## src/rtl/pipe_hazard_ctrl.sv

```systemverilog
// pipe_hazard_ctrl: pipeline sequencer for the 5-stage RV32I core.
// Detects load-use hazards, owns the IF/ID/EX advance decisions (stall,
// flush, bubble), drives registered forwarding selects and the trap
// handshake with a bounded wait for trap_ack.
// Optional feature macro: PIPE_HAZARD_CTRL_PERF_EN adds saturating
// stall/flush event counters (perf_stall_cnt, perf_flush_cnt).
module pipe_hazard_ctrl #(
    parameter int XLEN          = 32,
    parameter int TRAP_HOLD_MAX = 15
) (
    input  logic       clk,
    input  logic       rst,
    input  logic       id_valid,
    input  logic       id_illegal,
    input  logic       id_rs1en,
    input  logic       id_rs2en,
    input  logic [4:0] id_rs1_addr,
    input  logic [4:0] id_rs2_addr,
    input  logic [4:0] ex_rd,
    input  logic [4:0] mem_rd,
    input  logic       ex_rd_wen,
    input  logic       mem_rd_wen,
    input  logic       ex_is_load,
    input  logic       ex_branch_taken,
    input  logic       mem_busy,
    input  logic       trap_ack,
    output logic       if_stall,
    output logic       id_stall,
    output logic       ex_stall,
    output logic       id_flush,
    output logic       ex_bubble,
    output logic [1:0] fwd_rs1_sel,
    output logic [1:0] fwd_rs2_sel,
    output logic       trap_req,
    output logic [2:0] state_o
`ifdef PIPE_HAZARD_CTRL_PERF_EN
    ,
    output logic [XLEN-1:0] perf_stall_cnt,
    output logic [XLEN-1:0] perf_flush_cnt
`endif
);

    localparam int TW = $clog2(TRAP_HOLD_MAX + 1);

    typedef enum logic [2:0] {
        ST_RUN      = 3'd0,
        ST_LOAD_USE = 3'd1,
        ST_MEM_WAIT = 3'd2,
        ST_TRAP     = 3'd3
    } state_e;

    if (XLEN < 1 || TRAP_HOLD_MAX < 1) begin : g_param_guard
        $error("pipe_hazard_ctrl: XLEN and TRAP_HOLD_MAX must be positive");
    end

    state_e          state_q, state_d;
    logic [TW-1:0]   timer_q, timer_d;
    logic [1:0]      fwd1_q, fwd1_d, fwd2_q, fwd2_d;
    logic            lu_hz_s;
    logic            if_stall_s, id_stall_s, ex_stall_s;
    logic            id_flush_s, ex_bubble_s, trap_req_s;

    // Forwarding source for one operand; EX wins over MEM, x0 never forwards,
    // a load in EX cannot forward (its data is not ready yet).
    function automatic logic [1:0] fwd_pick(
        input logic       rs_en,
        input logic [4:0] rs_addr,
        input logic [4:0] e_rd,
        input logic       e_wen,
        input logic       e_load,
        input logic [4:0] m_rd,
        input logic       m_wen
    );
        logic [1:0] sel;
        if (rs_en && e_wen && (e_rd != 5'd0) && (e_rd == rs_addr) && !e_load) begin
            sel = 2'b01;
        end else if (rs_en && m_wen && (m_rd != 5'd0) && (m_rd == rs_addr)) begin
            sel = 2'b10;
        end else begin
            sel = 2'b00;
        end
        return sel;
    endfunction

    // Load-use hazard: ID reads the register the EX-stage load is writing.
    always_comb begin
        lu_hz_s = id_valid && ex_is_load && ex_rd_wen && (ex_rd != 5'd0) &&
                  ((id_rs1en && (id_rs1_addr == ex_rd)) ||
                   (id_rs2en && (id_rs2_addr == ex_rd)));
    end

    // Next-state and per-cycle pipeline controls for the sequencer FSM.
    always_comb begin
        state_d     = state_q;
        timer_d     = {TW{1'b0}};
        if_stall_s  = 1'b0;
        id_stall_s  = 1'b0;
        ex_stall_s  = 1'b0;
        id_flush_s  = 1'b0;
        ex_bubble_s = 1'b0;
        trap_req_s  = 1'b0;
        case (state_q)
            ST_RUN: begin
                if (mem_busy) begin
                    if_stall_s = 1'b1;
                    id_stall_s = 1'b1;
                    ex_stall_s = 1'b1;
                    state_d    = ST_MEM_WAIT;
                end else if (ex_branch_taken) begin
                    id_flush_s  = 1'b1;
                    ex_bubble_s = 1'b1;
                end else if (id_illegal && id_valid) begin
                    trap_req_s  = 1'b1;
                    id_flush_s  = 1'b1;
                    ex_bubble_s = 1'b1;
                    if_stall_s  = 1'b1;
                    state_d     = ST_TRAP;
                end else if (lu_hz_s) begin
                    if_stall_s  = 1'b1;
                    id_stall_s  = 1'b1;
                    ex_bubble_s = 1'b1;
                    state_d     = ST_LOAD_USE;
                end else begin
                    state_d = ST_RUN;
                end
            end
            ST_LOAD_USE: begin
                if (mem_busy) begin
                    if_stall_s = 1'b1;
                    id_stall_s = 1'b1;
                    ex_stall_s = 1'b1;
                    state_d    = ST_MEM_WAIT;
                end else begin
                    state_d = ST_RUN;
                end
            end
            ST_MEM_WAIT: begin
                if (mem_busy) begin
                    if_stall_s = 1'b1;
                    id_stall_s = 1'b1;
                    ex_stall_s = 1'b1;
                end else begin
                    state_d     = ST_RUN;
                    id_flush_s  = ex_branch_taken;
                    ex_bubble_s = ex_branch_taken;
                end
            end
            ST_TRAP: begin
                if (trap_ack) begin
                    state_d = ST_RUN;
                end else if (timer_q == TW'(TRAP_HOLD_MAX)) begin
                    state_d = ST_RUN;
                end else begin
                    trap_req_s = 1'b1;
                    if_stall_s = 1'b1;
                    timer_d    = timer_q + TW'(1);
                end
            end
            default: begin
                state_d = ST_RUN;
            end
        endcase
    end

    // Next forwarding selects: frozen while EX holds, cleared on bubble/flush.
    always_comb begin
        fwd1_d = fwd1_q;
        fwd2_d = fwd2_q;
        if (ex_stall_s) begin
            fwd1_d = fwd1_q;
            fwd2_d = fwd2_q;
        end else if (ex_bubble_s || id_flush_s) begin
            fwd1_d = 2'b00;
            fwd2_d = 2'b00;
        end else begin
            fwd1_d = fwd_pick(id_rs1en, id_rs1_addr, ex_rd, ex_rd_wen, ex_is_load, mem_rd, mem_rd_wen);
            fwd2_d = fwd_pick(id_rs2en, id_rs2_addr, ex_rd, ex_rd_wen, ex_is_load, mem_rd, mem_rd_wen);
        end
    end

    // State, trap timer and forwarding-select registers.
    always_ff @(posedge clk or posedge rst) begin
        if (rst) begin
            state_q <= ST_RUN;
            timer_q <= {TW{1'b0}};
            fwd1_q  <= 2'b00;
            fwd2_q  <= 2'b00;
        end else begin
            state_q <= state_d;
            timer_q <= timer_d;
            fwd1_q  <= fwd1_d;
            fwd2_q  <= fwd2_d;
        end
    end

    // Controls are forced low while reset is held so nothing advances or traps.
    assign if_stall    = if_stall_s  & ~rst;
    assign id_stall    = id_stall_s  & ~rst;
    assign ex_stall    = ex_stall_s  & ~rst;
    assign id_flush    = id_flush_s  & ~rst;
    assign ex_bubble   = ex_bubble_s & ~rst;
    assign trap_req    = trap_req_s  & ~rst;
    assign fwd_rs1_sel = fwd1_q;
    assign fwd_rs2_sel = fwd2_q;
    assign state_o     = state_q;

`ifdef PIPE_HAZARD_CTRL_PERF_EN
    logic [XLEN-1:0] stall_cnt_q, flush_cnt_q;

    // Saturating event counters for stall and flush cycles.
    always_ff @(posedge clk or posedge rst) begin
        if (rst) begin
            stall_cnt_q <= {XLEN{1'b0}};
            flush_cnt_q <= {XLEN{1'b0}};
        end else begin
            if (if_stall_s && (stall_cnt_q != {XLEN{1'b1}})) begin
                stall_cnt_q <= stall_cnt_q + {{(XLEN-1){1'b0}}, 1'b1};
            end
            if (id_flush_s && (flush_cnt_q != {XLEN{1'b1}})) begin
                flush_cnt_q <= flush_cnt_q + {{(XLEN-1){1'b0}}, 1'b1};
            end
        end
    end

    assign perf_stall_cnt = stall_cnt_q;
    assign perf_flush_cnt = flush_cnt_q;
`endif

endmodule

```

## config.mk

```make
export PLATFORM = ihp-sg13g2
export DESIGN_NAME = pipe_hazard_ctrl
export DESIGN_NICKNAME = d
export VERILOG_FILES = /design/src/rtl/pipe_hazard_ctrl.sv
export SDC_FILE = /design/constraint.sdc
export NUM_CORES = 1
export LEC_CHECK = 0
export BUFFER_PORTS_ARGS = -buffer_cell sg13g2_buf_2
export CORE_AREA = 20 20 85 88
export DETAILED_ROUTE_END_ITERATION = 7
export DIE_AREA = 0 0 105 108
export PLACE_DENSITY = 0.77
export SKIP_LAST_GASP = 1
export SLEW_MARGIN = 10
export SYNTH_ARGS = -nofsm -noshare
export SYNTH_HDL_FRONTEND = slang
export SYNTH_SLANG_ARGS = --single-unit
export TNS_END_PERCENT = 100
```

## constraint.sdc

```tcl
create_clock -name clk -period 1.3 [get_ports clk]
set_input_delay 0.065 -clock clk [delete_from_list [all_inputs] [get_ports clk]]
set_output_delay 0.065 -clock clk [all_outputs]
set_load 0.005 [all_outputs]
```

-- After elaboration in Yosys (flattened, before gate mapping)
Cells that the tools add are included.
- reductions and logical operators: 30
- add/sub/neg operators: 1
- mux-type cells: 42
- bitwise operators: 7
- equal/unequal tests: 13
- operators with widths (cell ; number):
    == test 5 bit ; 6
    logical AND 1 bit ; 21
    two-way mux 1 bit ; 20
    two-way mux 2 bit ; 8
    two-way mux 3 bit ; 5
    two-way mux 4 bit ; 3
    one-hot mux 3 bit (4 select lines) ; 1
    nonzero test 5 bit ; 2
    one-hot mux 1 bit (2 select lines) ; 4
    bitwise AND 1 bit ; 6
    == test 3 x 2 -> 1 bit, second input constant ; 2
    != test 3 bit, second input constant ; 2
    adder 4 x 1 -> 4 bit, second input constant ; 1
    == test 4 bit, second input constant ; 1
    == test 3 x 1 -> 1 bit, second input constant ; 1
    zero test 3 bit ; 1
    one-hot mux 1 bit (3 select lines) ; 1
    AND reduction 3 bit ; 1
    OR reduction 3 bit ; 1
    logical OR 1 bit ; 2
    != test 2 bit, second input constant ; 1
    OR reduction 2 bit ; 1
    zero test 1 bit ; 1
    inverter 1 bit ; 1
- input port bits: 32
- output and inout port bits: 13
- bits in registers: 11
- word-level logic and storage cells: 97

-- Logic depth before layout (Yosys ltp)
Gate-level depths: netlist of the first run.
- word-level depth: 11
- gate-level depth with buffers: 6
- mapped depth without buffers: 5

-- Least setup slack after synthesis of the first run
Ideal clock, no wire load.
- kind: flip-flop to output port
- start point: register state_q[1], in the netlist state_o[1]
- end point: output if_stall
- stages on the path, launching flop included: 7
- path buffers: 1
- slack: 0.344 ns
- arrival: 0.891 ns
- cell sequence: dfrbpq_1 > nand2_1 > or2_1 > buf_2 > nor2b_1 > nor2_1 > a221oi_1
- longest elaborated chain between the ends: 4
- elaborated cells on any way between the ends: 7
- those cells by class: 3 x eq/ne; 1 x mux; 1 x bitwise; 2 x reduce/logical
- RTL lines (element ; RTL line ; text):
    start: declaration ; 56 ; state_e state_q, state_d;
    start signal: assignment ; 189 ; state_q <= state_d;
    == test 3 x 2 -> 1 bit or == test 3 x 1 -> 1 bit (tied branches) ; 102 ; case (state_q)
    OR reduction 2 bit (no line) ; n/a ;
    one-hot mux 1 bit (3 select lines) * ; 102 ;
    bitwise AND 1 bit * ; 197 ; assign if_stall = if_stall_s & ~rst;
    end: declaration ; 27 ; output logic if_stall,
Mark *: on every way between the ends. The rest lies on a longest branch, timed or not.

-- Worst setup path after layout of the first run
- start point: register state_q[0], in the netlist state_o[0]
- end point: output if_stall
The elaborated chain is that of the path after synthesis.

==> results of run 1 <==
power by group:
group          total, uW  internal [uW]  switching (uW)
Sequential           418            416            1.84
Combinational        147           70.1            76.5
Clock                106           45.9            60.4
synth_stat cells:
master | number | area (sq um)
and4_1 | 1 | 14.52
o21ai_1 | 6 | 54.43
nor4_1 | 3 | 32.66
tielo | 1 | 7.258
xor2_1 | 18 | 261.3
nor2b_1 | 1 | 9.072
or4_1 | 2 | 29.03
buf_2 | 3 | 27.22
buf_1 | 1 | 7.258
nand2b_1 | 4 | 36.29
inv_1 | 4 | 21.77
dfrbpq_1 | 10 | 489.9
nor3_1 | 2 | 18.14
xnor2_1 | 5 | 72.58
nand4_1 | 6 | 65.32
and3_1 | 1 | 12.70
a21oi_1 | 7 | 63.50
nor4_2 | 3 | 65.32
nand3b_1 | 1 | 12.70
and2_1 | 6 | 54.43
nand3_1 | 2 | 18.14
a22oi_1 | 1 | 10.85
or2_1 | 3 | 27.22
nor2_1 | 15 | 108.9
nand2_1 | 9 | 65.32
a221oi_1 | 2 | 29.03
registers in the layout (all words and copies together) (netlist names):
signal / count
timer_q: 4
state_o: 2
fwd_rs1_sel: 2
fwd_rs2_sel: 2
layout make-up:
type	count	area (sq um)	share of cell area, %
Inverter	4	21.77	1.069
Tie cell	1	7.258	0.3562
Clock buffer	3	27.22	1.336
Timing Repair Buffer	48	426.4	20.93
Multi-Input combinational cell	98	1065	52.27
Sequential cell	10	489.9	24.04
worst reg2reg max path, stage by stage, from the launching register on:
cell	delay (ns)
dfrbpq_1	0.25
nand2_1	0.11
or2_1	0.17
nor2b_2	0.11
buf_1	0.11
nor2_1	0.04
a21oi_1	0.08
what timing repair did:
item / in CTS / in global routing
setup buffers: 0 / 3
endpoints found under the setup margin: 1 / 1
gates resized for setup: 1 / 0
final timing paths:
| check | from | end | slack (ns) |
|---|---|---|---|
| worst max-delay path | state_o[0] | if_stall | 0.09 |
| worst min-delay path | ex_rd_wen | fwd_rs2_sel[0] | 0.13 |
| worst max register to register | state_o[0] | state_o[0] | 0.30 |
| worst min register to register | fwd_rs2_sel[0] | fwd_rs2_sel[0] | 0.29 |
| max in group asynchronous | rst | fwd_rs1_sel[0] | 0.82 |
| min in group asynchronous | rst | state_o[0] | 0.19 |
per-layer routing:
| layer | GRT usage [%] | vias to the layer above | wire (um) | part of all wire (%) |
|---|---|---|---|---|
| Metal2 | 13.04 | 442 | 2307 | 54 |
| Metal1 | - | 507 | - | - |
| Metal5 | 0 | - | 0 | 0 |
| Metal3 | 8.452 | 20 | 1877 | 44 |
| Metal4 | 0 | 0 | 89 | 2.1 |
cell families (layout without fill, tap and decap cells):
family | after synthesis | in the layout | share of synthesized area (%)
AND/OR/NAND/NOR | 59 | 59 | 35.28
XOR/XNOR | 23 | 23 | 20.67
flip-flops | 10 | 10 | 30.34
buffers and inverters | 8 | 55 | 3.483
other | 1 | 1 | 0.4494
AO/OA/AOI/OAI | 16 | 16 | 9.773
stage by stage:
stage,total power [uW],cells,hold WS [ns],area [sq um]
final,671.3,164,0.1320,2038
after CTS,671.6,161,0.1290,2016
after global placement,563.6,158,0.2755,1985
after global routing,692.0,164,0.1424,2038
after floorplan,498.7,117,0.1549,1615
after detailed placement,569.9,158,0.2822,1985
==> flow_summary.yaml, run 1 <==
run_status:
  status: "complete, no violations"
synth:
  synth_seq_cells: 10
  synth-seq-area-share_pct: 30.34
  ys_types: 26
  syn-cell-area_sq_mm: 0.001615
  syn_area_per_cell_sq_um: 13.80
  synth_warnings: 1
  syn_inst: 117
  synthesis.nets: 149
timing:
  max_freq_mhz: 825.1
  slew_headroom_pct: 91.41
  worst_pin_slew_ns: 0.2154
  setup_viol: 0
  setup_ws_ns: 0.08803
  fin_setup_tns_ns: 0
  fin_crit_sh_pct: 93.23
  drv_fanout: 0
  rsz0062_at_grt: "false"
  hold_viol_final: 0
  post-route-min-period_ns: 1.212
  fin_skew_ns: 0.005770
  slew_violations: 0
critical_path:
  crit_arrival_ns: 1.15
  critPathKind: "flip-flop to primary output"
  critPathTopFamily: "simple AND/OR/NAND/NOR gates"
  cp_num_buf_inv: 1
  crit_slowest_cell: "dfrbpq_1"
  critPathMaxFanout: 7
  cp.required_ns: 1.24
  reg2regPathDepth: 6
  start_kind: "flip-flop"
  max_stage_delay_ns: 0.25
  path_depth: 6
  cp_cell_sequence: "nand2_1 > or2_1 > nor2b_2 > nor2_1 > a221oi_1 > buf_2"
  crit_path_end_kind: "primary output"
pwr:
  p_per_area_mw_per_mm2: 329.5
  peakVddDrop_uv: 966.9
  leakagePower_uw: 0.1412
layout:
  area_growth_pct: 26.18
  antennaDiodeCount: 0
  final_util_pct: 48.93
  fill_cells: 259
  nets: 198
  layout_common_cells: "buf_2 (46), xor2_1 (18), nor2_1 (15)"
  drive_above_1_share_pct: 30.49
  layout_commonest_cell: "buf_2"
clock_tree:
  cts.sinks: 10
  cts_made_buffers: 3
  clockBufferDepth: 2
  cts_tree: "built"
  cts.clk_slew.worst_paths_ns: 0.06
  htree_levels: 1
  cts_root_buf: "buf_2"
  insertion_delay_ns: 0.16
  cts_hold_buf: 0
global_route:
  grt_pass1_wl_um: 6667
  grt_pass1_vias: 1038
  grt_antenna_before_repair: 0
  gr-total-overflow: 0
  grt.total_usage_pct: 5.251
  grt_max_degree: 9
routing:
  drc: 0
  drt_pass1_iterations: 4
  wl_per_cell_um: 26.06
  ant_nets: 0
  wl_um: 4274
  via_count: 969
  drtIter0Drc: 76
  viasPerCell: 5.909
floorplan:
  fp.coreArea_sq_mm: 0.004164
  fp-row-count: 17
  die_area_sq_mm: 0.01134
  initial_core_util_pct: 38.78
  n_tap_cell: 0
  die_h_um: 108
  fp.dieW_um: 105
  ioPinCount: 45
run:
  cap_violations: 0
place:
  port-buffer-count: 43
  gp_congestion: 0.6095
  dp_slack_ns: 0.1595
  post-dp-hpwl_um: 3740
worst_hold_path:
  hold_depth: 3
  hold_path.class: "input port to flip-flop"
Note: power is estimated with default switching activity, not from simulation.
==> inputs of run 2 (changes only) <==
Clock period 1.3 ns to 1.2 ns, I/O delays scaled along.
==> run 2 against run 1 <==
Wire length shrank 2.2%. Register-to-register slack worse by 0.02 ns. Clock-buffer cell count is the same. Critical path depth stayed put. Sequential share of layout area shrank 0.060 points. Combinational power up 7%.
==> flow_summary.yaml, run 2 (synthesized netlist as in run 1, its figures left out) <==
floorplan:
  die_area_sq_mm: 0.01134
  die_h_um: 108
  fp.dieW_um: 105
  n_tap_cell: 0
  ioPinCount: 45
  fp-row-count: 17
  initial_core_util_pct: 38.78
  fp.coreArea_sq_mm: 0.004164
run:
  cap_violations: 0
timing:
  fin_skew_ns: 0.007651
  post-route-min-period_ns: 1.112
  worst_pin_slew_ns: 0.2087
  drv_fanout: 0
  rsz0062_at_grt: "false"
  setup_viol: 0
  max_freq_mhz: 898.9
  slew_violations: 0
  fin_setup_tns_ns: 0
  slew_headroom_pct: 91.68
  hold_viol_final: 0
  fin_crit_sh_pct: 92.71
critical_path:
  crit_end: "if_stall"
  max_stage_delay_ns: 0.22
  r2r-end: "fwd_rs2_sel[1]"
  critPathKind: "flip-flop to primary output"
  reg2regPathDepth: 5
  cp.required_ns: 1.14
  cp_cell_sequence: "nand2_1 > or2_2 > nor2b_2 > nor2_1 > a221oi_1 > buf_2"
  crit_arrival_ns: 1.05
  crit_path_end_kind: "primary output"
  timing.rr.start: "state_o[1]"
  start_kind: "flip-flop"
  crit_slowest_cell: "dfrbpq_2"
  critPathMaxFanout: 5
  crit_start: "state_o[0]"
  r2r_slack_ns: 0.28
routing:
  drt_pass1_iterations: 4
  routed-wl-metal3_um: 1870
  drtIter0Drc: 54
  wl_per_cell_um: 25.33
  wl_um: 4179
  via_count: 960
  wl_metal2_um: 2123
  viasPerCell: 5.818
  ant_nets: 0
  drc: 0
  wl_metal4_um: 185
global_route:
  gr-total-overflow: 0
  grt_pass1_wl_um: 6537
  grt.total_usage_pct: 5.205
  grt_max_degree: 9
  grt_pass1_vias: 1016
  grt_antenna_before_repair: 0
clock_tree:
  cts_hold_buf: 0
  cts.sinks: 10
  htree_levels: 1
  cts_tree: "built"
  cts.clk_slew.worst_paths_ns: 0.06
  clockBufferDepth: 2
  cts_made_buffers: 3
  insertion_delay_ns: 0.16
  cts_root_buf: "buf_2"
place:
  dp_cells: 159
  port-buffer-count: 43
  post-dp-hpwl_um: 3659
  gp_congestion: 0.6112
layout:
  registers.top_by_ff_count: "timer_q"
  nets: 199
  antennaDiodeCount: 0
  finalNonFillerCells: 165
  area_growth_pct: 26.97
  drive_above_1_share_pct: 32.12
  layout_common_cells: "buf_2 (47), xor2_1 (18), nor2_1 (15)"
  layout_commonest_cell: "buf_2"
  largest_reg_flops: 4
worst_hold_path:
  hold_path.class: "input port to flip-flop"
pwr:
  p_per_area_mw_per_mm2: 355.6
  peakVddDrop_uv: 4081
  leakagePower_uw: 0.1396
run_status:
  status: "complete, no violations"
==> run 2: changes by cell type in the layout (fill, tap and decap cells not counted), sizes merged <==
cell and change:
buf +1
==> run 2: worst max-delay path, delay by kind of cell (launching register included) <==
| family | cells | cell delay [ns] |
|---|---|---|
| flops | 1 | 0.22 |
| simple gates | 4 | 0.38 |
| buf+inv | 1 | 0.12 |
| compound gates | 1 | 0.16 |
==> run 2: what timing repair did <==
action | in CTS | in global routing
endpoints found under the setup margin | 2 | 2
pin swaps | 0 | 1
gates resized for setup | 2 | 2
setup buffers | 0 | 3
gates cloned | 0 | 0
endpoints found under the hold margin | 0 | 0
==> run 2: where the power goes <==
part / internal, uW / switching (uW) / total, uW
Combinational: 76.4 / 81.1 / 158
Sequential: 451 / 1.75 / 453
Clock: 49.8 / 68.8 / 119
Total: 577 / 152 / 729
==> run 2: worst min-delay path by stage <==
stage	start	to	slack [ns]	cells after the start
finish	trap_ack	timer_q[3]	0.09	3
global route	trap_ack	timer_q[3]	0.09	3
CTS	ex_rd_wen	fwd_rs1_sel[0]	0.12	3
detailed placement	fwd_rs1_sel[1]	fwd_rs1_sel[1]	0.28	2
global placement	fwd_rs1_sel[0]	fwd_rs1_sel[0]	0.27	2
floorplan	rst	id_stall	0.14	1
==> run 2: final cells by class <==
class / instances / area [sq um]
flip-flops and latches: 10 / 491.7
repair buffers: 49 / 435.5
multi-input cells: 98 / 1067
tie cells: 1 / 7.258
clock buffers: 3 / 27.22
fillers: 257 / 2114
inverters: 4 / 21.77
==> run 2: routing by layer <==
layer / GRT usage, % / share of wire [%] / vias up
Metal1: - / - / 506
Metal2: 12.37 / 51 / 417
Metal3: 8.808 / 45 / 37
Metal4: 0 / 4.4 / 0
Metal5: 0 / 0 / -
==> run 2: stage by stage <==
stage / area [sq um] / hold slack [ns] / total power, uW / setup WS [ns] / utilization (%)
6_report: 2050 / 0.09453 / 729.1 / 0.08750 / 49.24
5_1_grt: 2050 / 0.09210 / 756.4 / 0.01066 / 49.24
4_1_cts: 2025 / 0.1205 / 727.6 / 0.03645 / 48.63
3_5_place_dp: 1992 / 0.2805 / 615.7 / 0.08559 / 47.84
3_3_place_gp: 1992 / 0.2746 / 610.5 / 0.1231 / 47.84
2_1_floorplan: 1615 / 0.1449 / 540.3 / 0.2486 / -
